File: src/rtl/inst_pipe_regs.sv
// Instruction/PC pipeline register chain (D, E, M, W) with stall hold, flush bubbles,
// fetch PC write enable and retire pulse. Optional perf counters: INST_PIPE_PERF_CNT_EN.
//
// state  | meaning
// VALID  | stage register holds a real instruction
// BUBBLE | stage register holds NOP_INST injected by flush, stall or empty fetch
module inst_pipe_regs #(
  parameter int          XLEN     = 32,
  parameter logic [31:0] NOP_INST = 32'h00000013,
  parameter int          CNT_W    = 32
) (
  input  logic            clk,
  input  logic            rst,
  input  logic [31:0]     inst_in,
  input  logic [XLEN-1:0] pc_in,
  input  logic            fetch_valid,
  input  logic            stall,
  input  logic            flush,
  output logic [31:0]     instF,
  output logic [31:0]     instD,
  output logic [31:0]     instE,
  output logic [31:0]     instM,
  output logic [31:0]     instW,
  output logic [XLEN-1:0] pcD,
  output logic [XLEN-1:0] pcE,
  output logic [XLEN-1:0] pcM,
  output logic [XLEN-1:0] pcW,
  output logic            vD,
  output logic            vE,
  output logic            vM,
  output logic            vW,
`ifdef INST_PIPE_PERF_CNT_EN
  output logic [CNT_W-1:0] cnt_retired,
  output logic [CNT_W-1:0] cnt_stall,
  output logic [CNT_W-1:0] cnt_flush,
`endif
  output logic            pc_we,
  output logic            retire
);

  typedef enum logic {
    BUBBLE = 1'b0,
    VALID  = 1'b1
  } stage_state_e;

  stage_state_e st_d, st_e, st_m, st_w;
  stage_state_e st_d_nxt, st_e_nxt, st_m_nxt, st_w_nxt;

  logic [31:0]     inst_d_nxt, inst_e_nxt, inst_m_nxt, inst_w_nxt;
  logic [XLEN-1:0] pc_d_nxt, pc_e_nxt, pc_m_nxt, pc_w_nxt;

  assign instF  = fetch_valid ? inst_in : NOP_INST;
  assign pc_we  = flush | ~stall;
  assign vD     = (st_d == VALID);
  assign vE     = (st_e == VALID);
  assign vM     = (st_m == VALID);
  assign vW     = (st_w == VALID);
  assign retire = vW;

  always_comb begin
    inst_d_nxt = instD;
    pc_d_nxt   = pcD;
    st_d_nxt   = st_d;
    inst_e_nxt = instE;
    pc_e_nxt   = pcE;
    st_e_nxt   = st_e;
    // M and W always advance; only D and E depend on flush/stall
    inst_m_nxt = instE;
    pc_m_nxt   = pcE;
    st_m_nxt   = st_e;
    inst_w_nxt = instM;
    pc_w_nxt   = pcM;
    st_w_nxt   = st_m;

    if (flush) begin
      inst_d_nxt = NOP_INST;
      st_d_nxt   = BUBBLE;
      inst_e_nxt = NOP_INST;
      st_e_nxt   = BUBBLE;
    end else if (stall) begin
      inst_e_nxt = NOP_INST;
      st_e_nxt   = BUBBLE;
    end else begin
      inst_d_nxt = instF;
      pc_d_nxt   = pc_in;
      st_d_nxt   = fetch_valid ? VALID : BUBBLE;
      inst_e_nxt = instD;
      pc_e_nxt   = pcD;
      st_e_nxt   = st_d;
    end
  end

  always_ff @(posedge clk or posedge rst) begin
    if (rst) begin
      instD <= NOP_INST;
      instE <= NOP_INST;
      instM <= NOP_INST;
      instW <= NOP_INST;
      pcD   <= '0;
      pcE   <= '0;
      pcM   <= '0;
      pcW   <= '0;
      st_d  <= BUBBLE;
      st_e  <= BUBBLE;
      st_m  <= BUBBLE;
      st_w  <= BUBBLE;
    end else begin
      instD <= inst_d_nxt;
      instE <= inst_e_nxt;
      instM <= inst_m_nxt;
      instW <= inst_w_nxt;
      pcD   <= pc_d_nxt;
      pcE   <= pc_e_nxt;
      pcM   <= pc_m_nxt;
      pcW   <= pc_w_nxt;
      st_d  <= st_d_nxt;
      st_e  <= st_e_nxt;
      st_m  <= st_m_nxt;
      st_w  <= st_w_nxt;
    end
  end

`ifdef INST_PIPE_PERF_CNT_EN
  // saturate at all-ones rather than wrap
  always_ff @(posedge clk or posedge rst) begin
    if (rst) begin
      cnt_retired <= '0;
      cnt_stall   <= '0;
      cnt_flush   <= '0;
    end else begin
      if (vW && (cnt_retired != '1))
        cnt_retired <= cnt_retired + 1'b1;
      if (stall && !flush && (cnt_stall != '1))
        cnt_stall <= cnt_stall + 1'b1;
      if (flush && (cnt_flush != '1))
        cnt_flush <= cnt_flush + 1'b1;
    end
  end
`endif

endmodule

File: config.mk
export PLATFORM = asap7
export DESIGN_NAME = inst_pipe_regs
export DESIGN_NICKNAME = d
export VERILOG_FILES = /design/src/rtl/inst_pipe_regs.sv
export SDC_FILE = /design/constraint.sdc
export NUM_CORES = 1
export LEC_CHECK = 0
export BUFFER_PORTS_ARGS = -buffer_cell BUFx2_ASAP7_75t_R
export CAP_MARGIN = 25
export CORE_MARGIN = 1
export CORE_UTILIZATION = 55
export CORNER = BC
export CTS_BUF_LIST = BUFx4_ASAP7_75t_R
export DETAILED_ROUTE_END_ITERATION = 8
export GPL_ROUTABILITY_DRIVEN = 0
export GPL_TIMING_DRIVEN = 0
export PLACE_DENSITY = 0.93
export SYNTH_ARGS = -nofsm -noshare
export SYNTH_HDL_FRONTEND = slang
export SYNTH_SLANG_ARGS = --single-unit
File: constraint.sdc
# times in ps, capacitances in fF
create_clock -name clk -period 1136 [get_ports clk]
set_clock_uncertainty 5 [all_clocks]
set_input_delay 170.4 -clock clk [delete_from_list [all_inputs] [get_ports clk]]
set_output_delay 170.4 -clock clk [all_outputs]
set_load 1 [all_outputs]
==> out/results.ini, run 1 <==
[worst_setup_path]
slowest_delay_ps = 17
crit_buf_inv = 5
worstPathCellList = BUFx2 -> BUFx6f -> INVx3 -> BUFx6f -> NAND2x1 -> BUFx2
r2r_cells = 3
crit_family = buffers and inverters
crit_path_end_kind = output port
path_depth = 6
worstSetupPathType = in2out
cp_slowest_cell = BUFx6f
start_kind = input pin
cp.required_ps = 961
path_max_fanout = 10
reg2reg_slack_ps = 1030
worstPathArrival_ps = 257

[final_layout]
finalCoreUtilization_pct = 76.10
final_layout_size_suffix_gt1_share_pct = 41.88
insertedDiodeCount = 0
instances_no_fill = 1644
final_common_cell = BUFx2
area_growth_pct = 35.98
finalInstanceArea_um2 = 188.5
layout_common_cells = BUFx2 (369), INVx1 (264), DFFASRHQNx1 (260), TIEHIx1 (260), OA21x2 (68)
nNetsFinal = 1564
final.fill_count = 1012

[timing]
slew_headroom_pct = 64.78
setup_viol = 0
fin_setup_tns_ps = 0
slew_viol_final = 0
rsz0062_at_grt = no
fin_crit_sh_pct = 38.04
period_minus_slack_ps = 432.2
hold_viol_final = 0
worstMarginPinSlew_ps = 112.7
fmax_ghz = 2.314
fin_ws_ps = 703.8

[global_route]
grt_pass1_vias = 9523
grt_use_total_pct = 12.73
grt_pass1_wl_um = 5138
grt_max_degree = 64
grt_overflow = 0

[power]
switching_share_pct = 29.15
power_switching_mw = 0.2043
p_leak_nw = 85.85
clockPowerShare_pct = 37.8
seqPwrFrac_pct = 43.9
cellPowerDensity_nw_per_um2 = 3716
p_comb_share_pct = 18.3
ir_drop_uv = 1815
intPower_mw = 0.4964

[worst_hold_path]
hold_path_class = reg2reg
min_delay_path_depth = 1

[route]
routed-wl-m4_um = 457
drt-m2-wl_um = 914
drtPass1Iterations = 5
via_per_inst = 6.019
drc = 0
drtAntennaViolNets = 0
vias = 9896
drtIter0Drc = 254
m3WireLength_um = 1800
routed_wl_um = 3434
wire_per_inst_um = 2.089

[clock_tree]
cts_buffer_depth = 3
clock_latency_ps = 68
clock_sinks = 260
tritoncts = done
cts_made_buffers = 43
root_buffer = BUFx4
htree_levels = 2
postCtsSetupRepairBufs = 0
ctsResizeCount = 0
clk_pin_slew_ps = 13
hold_buffers = 0

[synthesis]
yosysWarnings = 1
ys_seq_area_share_pct = 71.08
synth_area_per_cell_um2 = 0.1681
netlist_area_um2 = 138.7
synthCells = 825
synth.distinct_cells = 17
synth-seq-cells = 260

[placed_design]
place_area_um2 = 181.1
dp_cells = 1566
post-dp-hpwl_um = 2624
io_buffers = 362
pre_cts_ws_ps = 703.8

[job]
cap_viol_max_count = 0

[floorplanning]
ioPinCount = 363
die_x_um = 17.88
dieArea_um2 = 319.6
dieHeight_um = 17.88
core_um2 = 247.8
start_util_pct = 55.96
rows = 58

[run_status]
outcome = completed

==> state kept, by name, summed over array words and instances (netlist names) <==
signal and flops:
instD 32, instE 32, instM 32, instW 32, pcD 32, pcE 32
pcM 32, pcW 32, retire 1, vD 1, vE 1, vM 1
==> cells in the mapped netlist <==
library cell | number | area [µm²]
BUFx2 | 7 | 0.5103
NAND2x1 | 39 | 3.412
AND3x1 | 29 | 2.537
OR3x1 | 35 | 3.062
OR2x2 | 1 | 0.08748
BUFx6f | 16 | 2.333
INVx3 | 1 | 0.07290
BUFx3 | 11 | 0.9623
DFFASRHQNx1 | 260 | 98.56
TIEHIx1 | 1 | 0.04374
AO21x1 | 1 | 0.08748
NOR2x2 | 1 | 0.1458
INVx1 | 265 | 11.59
BUFx4f | 1 | 0.1166
AO21x2 | 28 | 2.858
OA21x2 | 68 | 6.940
AND2x2 | 61 | 5.336
==> routing by layer <==
metal	global-route usage [%]	part of all wire [%]
M4	4.845	13
M5	5.474	7.6
M3	28.23	52
M7	0	0
M2	23.96	27
M6	0	0
==> kinds of logic after synthesis <==
logic type,Yosys count,share of synthesized area (%)
buf+inv,301,11.24
other cells,1,0.03155
compound gates,97,7.129
flops,260,71.08
simple gates,166,10.52
==> stage by stage <==
| stage | power [mW] | hold slack (ps) |
|---|---|---|
| after floorplan | 0.3885 | 29.28 |
| after global placement | 0.4415 | 27.52 |
| after detailed placement | 0.4407 | 27.83 |
| after CTS | 0.7000 | 24.39 |
| after global routing | 0.7192 | 24.82 |
| final | 0.7007 | 24.75 |
==> final cells by class <==
cell class              instances  area (µm²)  share of cell area (%)
flip-flops and latches        260       98.56                   52.27
repair buffers                366       27.67                   14.68
multi-input cells             263       24.47                   12.98
inverters                     266       11.69                   6.202
tie cells                     260       11.37                   6.032
clock buffers                  67       6.838                   3.627
plain buffers                  35       3.922                   2.080
well taps                     116       3.383                   1.794
clock inverters                11      0.6415                  0.3402
==> power groups by stage <==
stage	clock network (mW)	logic (mW)	registers, mW
floorplan	0	0.0719	0.317
global placement	0	0.123	0.319
detailed placement	0	0.127	0.313
CTS	0.264	0.128	0.307
global route	0.277	0.134	0.309
finish	0.265	0.128	0.307
==> worst paths after layout <==
check | from | end
setup reg to reg | instD[14] | instD[14]
hold / removal | pcM[0] | pcW[0]
min in group asynchronous | rst | pcW[5]
hold reg to reg | pcM[0] | pcW[0]
max in group asynchronous | rst | instW[2]
setup / recovery | flush | pc_we
(Power assumes the default switching activity.)
==> run 2: changes to the inputs <==
ABC_AREA = 1   (was unset)
CORE_UTILIZATION = 53   (was 55)
PLACE_DENSITY = 0.9   (was 0.93)
clock period = 420 ps   (was 1136 ps; I/O delays follow)
==> out/results.ini, run 2 <==
[synthesis]
synthCells = 818
synthFlopType = DFFASRHQNx1
synth-seq-cells = 260
yosysMostFrequentCell = INVx1
synth.distinct_cells = 16
synth_area_leaders = DFFASRHQNx1 (71%), INVx1 (9.2%), NAND2x1 (6.1%), OAI21x1 (5.6%), OAI22x1 (3.2%)
yosysTopAreaCell = DFFASRHQNx1
netlist_area_um2 = 138.6
yosysWarnings = 1
ys_seq_area_share_pct = 71.11
synth_common_cells = INVx1 (292), DFFASRHQNx1 (260), NAND2x1 (97), OAI21x1 (67)
synth_area_per_cell_um2 = 0.1695
synth_top_area_share_pct = 71.11
async_flop_share_pct = 100.0

[clock_tree]
htree_levels = 2
root_buffer = BUFx4
cts_buffer_depth = 3
cts_made_buffers = 43
clock_latency_ps = 69
clk_pin_slew_ps = 12
tritoncts = done
postCtsSetupRepairBufs = 0
clock_sinks = 260

[global_route]
grtUsagem4_pct = 5.752
grt_pass1_vias = 9444
use_m2_pct = 21.83
grt_max_degree = 101
busiest_layer = M3
grt_overflow = 0
m3_usage_pct = 25.10
grt_pass1_wl_um = 4890
grt_use_total_pct = 11.75

[route]
drtIter0Drc = 305
via_per_inst = 5.773
drtAntennaViolNets = 0
routed_wl_um = 3289
drc = 0
wire_per_inst_um = 1.974
drtPass1Iterations = 3
vias = 9618

[floorplanning]
core_um2 = 256.3
ioPinCount = 363
start_util_pct = 54.07
rows = 59
dieHeight_um = 18.17
dieArea_um2 = 330.2
die_x_um = 18.17

[power]
p_leak_nw = 76.53
cellPowerDensity_nw_per_um2 = 9608
ir_drop_uv = 6793

[worst_setup_path]
cp.required_ps = 352
crit_path_end_kind = output port
worstPathArrival_ps = 168
path_max_fanout = 10
worstSetupPathType = in2out
start_kind = input pin
r2r_cells = 2

[placed_design]
io_buffers = 359
post-dp-hpwl_um = 2485

[final_layout]
final.fill_count = 1056
final_common_cell = BUFx2
nNetsFinal = 1592
final_layout_size_suffix_gt1_share_pct = 34.69
final-seq-area_um2 = 98.56
area_growth_pct = 37.15
layout_common_cells = BUFx2 (414), INVx1 (291), DFFASRHQNx1 (260), TIEHIx1 (260), NAND2x1 (97)
multi_input_area_um2 = 24.67
insertedDiodeCount = 0

[timing]
fin_crit_sh_pct = 56.28
fin_setup_tns_ps = 0
slew_headroom_pct = 40.29
slew_viol_final = 0
period_minus_slack_ps = 236.4
fmax_ghz = 4.230
hold_viol_final = 0
timing.hold.ws_ps = 3.101
setup_viol = 0
rsz0062_at_grt = no
worstMarginPinSlew_ps = 191.1

[worst_hold_path]
hold_path_class = in2reg
min_delay_path_depth = 3

[run_status]
outcome = completed

[job]
cap_viol_max_count = 0

run 2: changes by cell type after synthesis, sizes merged, moves of 30 or more:
cell   before  now
AND2       61   30
OR3        35    0
OA21       68    0
OAI21       0   67
NAND2      39   97
OAI22       0   30
run 2: stage by stage:
step / std cells / utilization, % / setup WS (ps) / area [µm²] / power, mW
global route: 1666 / 74.16 / 179.9 / 190.1 / 1.884
finish: 1666 / 74.16 / 183.6 / 190.1 / 1.827
floorplan: 1077 / - / 5.879 / 150.0 / 0.9917
detailed placement: 1556 / 70.32 / 185.5 / 180.3 / 1.141
CTS: 1638 / 73.36 / 184.9 / 188.1 / 1.821
global placement: 1554 / 70.05 / -97.10 / 179.6 / 1.135
run 2: layer usage:
layer / wire [µm] / vias to the layer above
M7: 0 / -
M3: 1711 / 771
M6: 0 / 0
M2: 852 / 5111
M4: 466 / 300
M1: - / 3436
M5: 259 / 0
run 2: final timing paths:
kind | end | slack (ps) | startpoint
max in group asynchronous | instM[1] | 244 | rst
max reg2reg | instE[9] | 320 | instD[9]
min reg2reg | instW[28] | 24 | instM[28]
min in group asynchronous | instW[3] | 13 | rst
max | instF[1] | 184 | fetch_valid
min | pcD[30] | 3 | pc_in[30]
run 2: timing repair:
item | 4_1_cts | 5_1_grt
resized for setup | 0 | 0
setup endpoints to repair | 0 | 0
hold buffers | 12 | 28
endpoints found under the hold margin | 12 | 28
run 2: logic make-up (layout without fill, tap and decap cells):
group           Yosys count  after routing  synth area share (%)
buf+inv                 323            794                 11.07
flops                   260            260                 71.11
simple gates            137            137                 9.004
compound gates           97             97                 8.794
other cells               1            260               0.03156
run 2: worst max-delay path: stages:
cell and delay (ps):
BUFx2 25, INVx1 36, OR2x2 26, BUFx2 14
run 2: power breakdown:
part	switching, mW	internal, mW
sequential	0.0470	0.759
combinational	0.195	0.137
clock	0.321	0.368
total	0.563	1.26
run 2: cell type report:
cell class                 count  share of cell area [%]
clock inverter                 5                  0.1611
timing repair buffer         401                   15.64
tie                          260                   5.982
tap                          118                   1.810
sequential                   260                   51.84
inverter                     294                   6.818
buffer                        29                   1.281
multi-input combinational    234                   12.98
clock buffer                  65                   3.490
==> run 3: changes to the inputs <==
clock period = 235 ps   (was 420 ps; I/O delays follow)
==> out/results.ini, run 3 (synthesis results as in run 2) <==
[worst_setup_path]
cp.required_ps = 279
worstPathArrival_ps = 238
worstPathCellList = BUFx2 -> BUFx2 -> BUFx2 -> INVx5 -> BUFx16f
crit_path_end_kind = asynchronous set/reset pin
path_max_fanout = 88
cp_common_cell = BUFx2
slowest_delay_ps = 36
worstSetupPathType = in2async
start_kind = input pin
cp_slowest_cell = BUFx16f
reg2reg_slack_ps = 112

[timing]
worstMarginPinSlew_ps = 214.0
slew_viol_final = 0
fmax_ghz = 5.136
fin_crit_sh_pct = 82.85
setup_viol = 0
timing.hold.ws_ps = -0.9242
hold_viol_final = 1
slew_headroom_pct = 33.14
period_minus_slack_ps = 194.7
rsz0062_at_grt = no

[global_route]
grt_pass1_vias = 10590
m3_usage_pct = 31.12
busiest_layer = M3
use_m2_pct = 24.18
grtUsagem4_pct = 5.919
grt_pass1_wl_um = 5596
grt_use_total_pct = 13.52
grt_overflow = 0
grt_max_degree = 89

[power]
power.total_mw = 3.355
p_leak_nw = 85.52
cellPowerDensity_nw_per_um2 = 16610
ir_drop_uv = 8556

[route]
wire_per_inst_um = 2.026
vias = 10600
routed_wl_um = 3708
drtPass1Iterations = 4
drc = 0
drtIter0Drc = 198
drtAntennaViolNets = 0
via_per_inst = 5.792

[placed_design]
io_buffers = 359
post-dp-hpwl_um = 2508
place_area_um2 = 180.3

[run_status]
violations = negative hold slack
outcome = complete, but fails checks

[clock_tree]
cts_made_buffers = 43
clock_latency_ps = 70
clock_sinks = 260
postCtsSetupRepairBufs = 0
cts_buffer_depth = 3
tritoncts = done
root_buffer = BUFx4
htree_levels = 2
clk_pin_slew_ps = 13

[floorplanning]
rows = 59
dieArea_um2 = 330.2
die_x_um = 18.17
dieHeight_um = 18.17
start_util_pct = 54.07
ioPinCount = 363
core_um2 = 256.3

[final_layout]
final_common_cell = BUFx2
insertedDiodeCount = 0
final-seq-area_um2 = 98.56
final.fill_count = 909
final_layout_size_suffix_gt1_share_pct = 40.95
nNetsFinal = 1753
finalInstanceArea_um2 = 202.0
area_growth_pct = 45.76
layout_common_cells = BUFx2 (575), INVx1 (291), DFFASRHQNx1 (260), TIEHIx1 (260), NAND2x1 (97)
multi_input_area_um2 = 24.67

[worst_hold_path]
hold_path_class = in2async

[job]
cap_viol_max_count = 0

[run 3: changes by cell type in the layout (fill, tap and decap cells not counted)]
cell	change
BUFx2	+161
INVx2	+2
INVx3	+1
[run 3: worst paths after layout]
path / from / end / cells past startpoint
min in group clk: fetch_valid / instD[9] / 3
worst min register to register: instM[30] / instW[30] / 1
worst max register to register: instD[1] / instD[1] / 5
max in group clk: pcD[3] / pcD[3] / 2
worst max-delay path: rst / instD[0] / 5
worst min-delay path: rst / instW[16] / 4
[run 3: what timing repair did]
action                                 in CTS  in global routing
endpoints found under the hold margin     150                  1
gates resized for setup                     0                  0
hold buffers                              199                  2
[run 3: critical path: cells and delay by family]
family / cells / cell delay, ps
buf+inv: 5 / 107
[run 3: layer usage]
layer	share of wire, %	wire length, µm
M2	24	898
M3	54	2004
M4	15	538
M5	7.2	267
M6	0	0
M7	0	0
[run 3: power breakdown]
| part | internal (mW) | leakage, nW | switching [mW] |
|---|---|---|---|
| clock | 0.662 | 5.24 | 0.596 |
| sequential | 1.36 | 28.3 | 0.0858 |
| combinational | 0.287 | 52.0 | 0.368 |
[run 3: area by class of cell]
cell class / instances / area share (%)
clock inverters: 8 / 0.2454
tie cells: 260 / 5.629
multi-input cells: 234 / 12.21
inverters: 294 / 6.416
well taps: 118 / 1.703
repair buffers: 562 / 20.52
clock buffers: 65 / 3.284
plain buffers: 29 / 1.205
flip-flops and latches: 260 / 48.78
[run 3: through the flow]
stage	std cells	worst slack, ps	setup TNS [ps]	hold slack (ps)	util (%)
floorplan	1077	17.57	0	29.28	-
global placement	1554	-56.13	-645.8	27.51	70.06
detailed placement	1556	54.74	0	27.79	70.32
CTS	1828	42.33	0	0.1436	78.76
global route	1830	36.78	0	0.3063	78.81
finish	1830	40.31	0	-0.9242	78.81
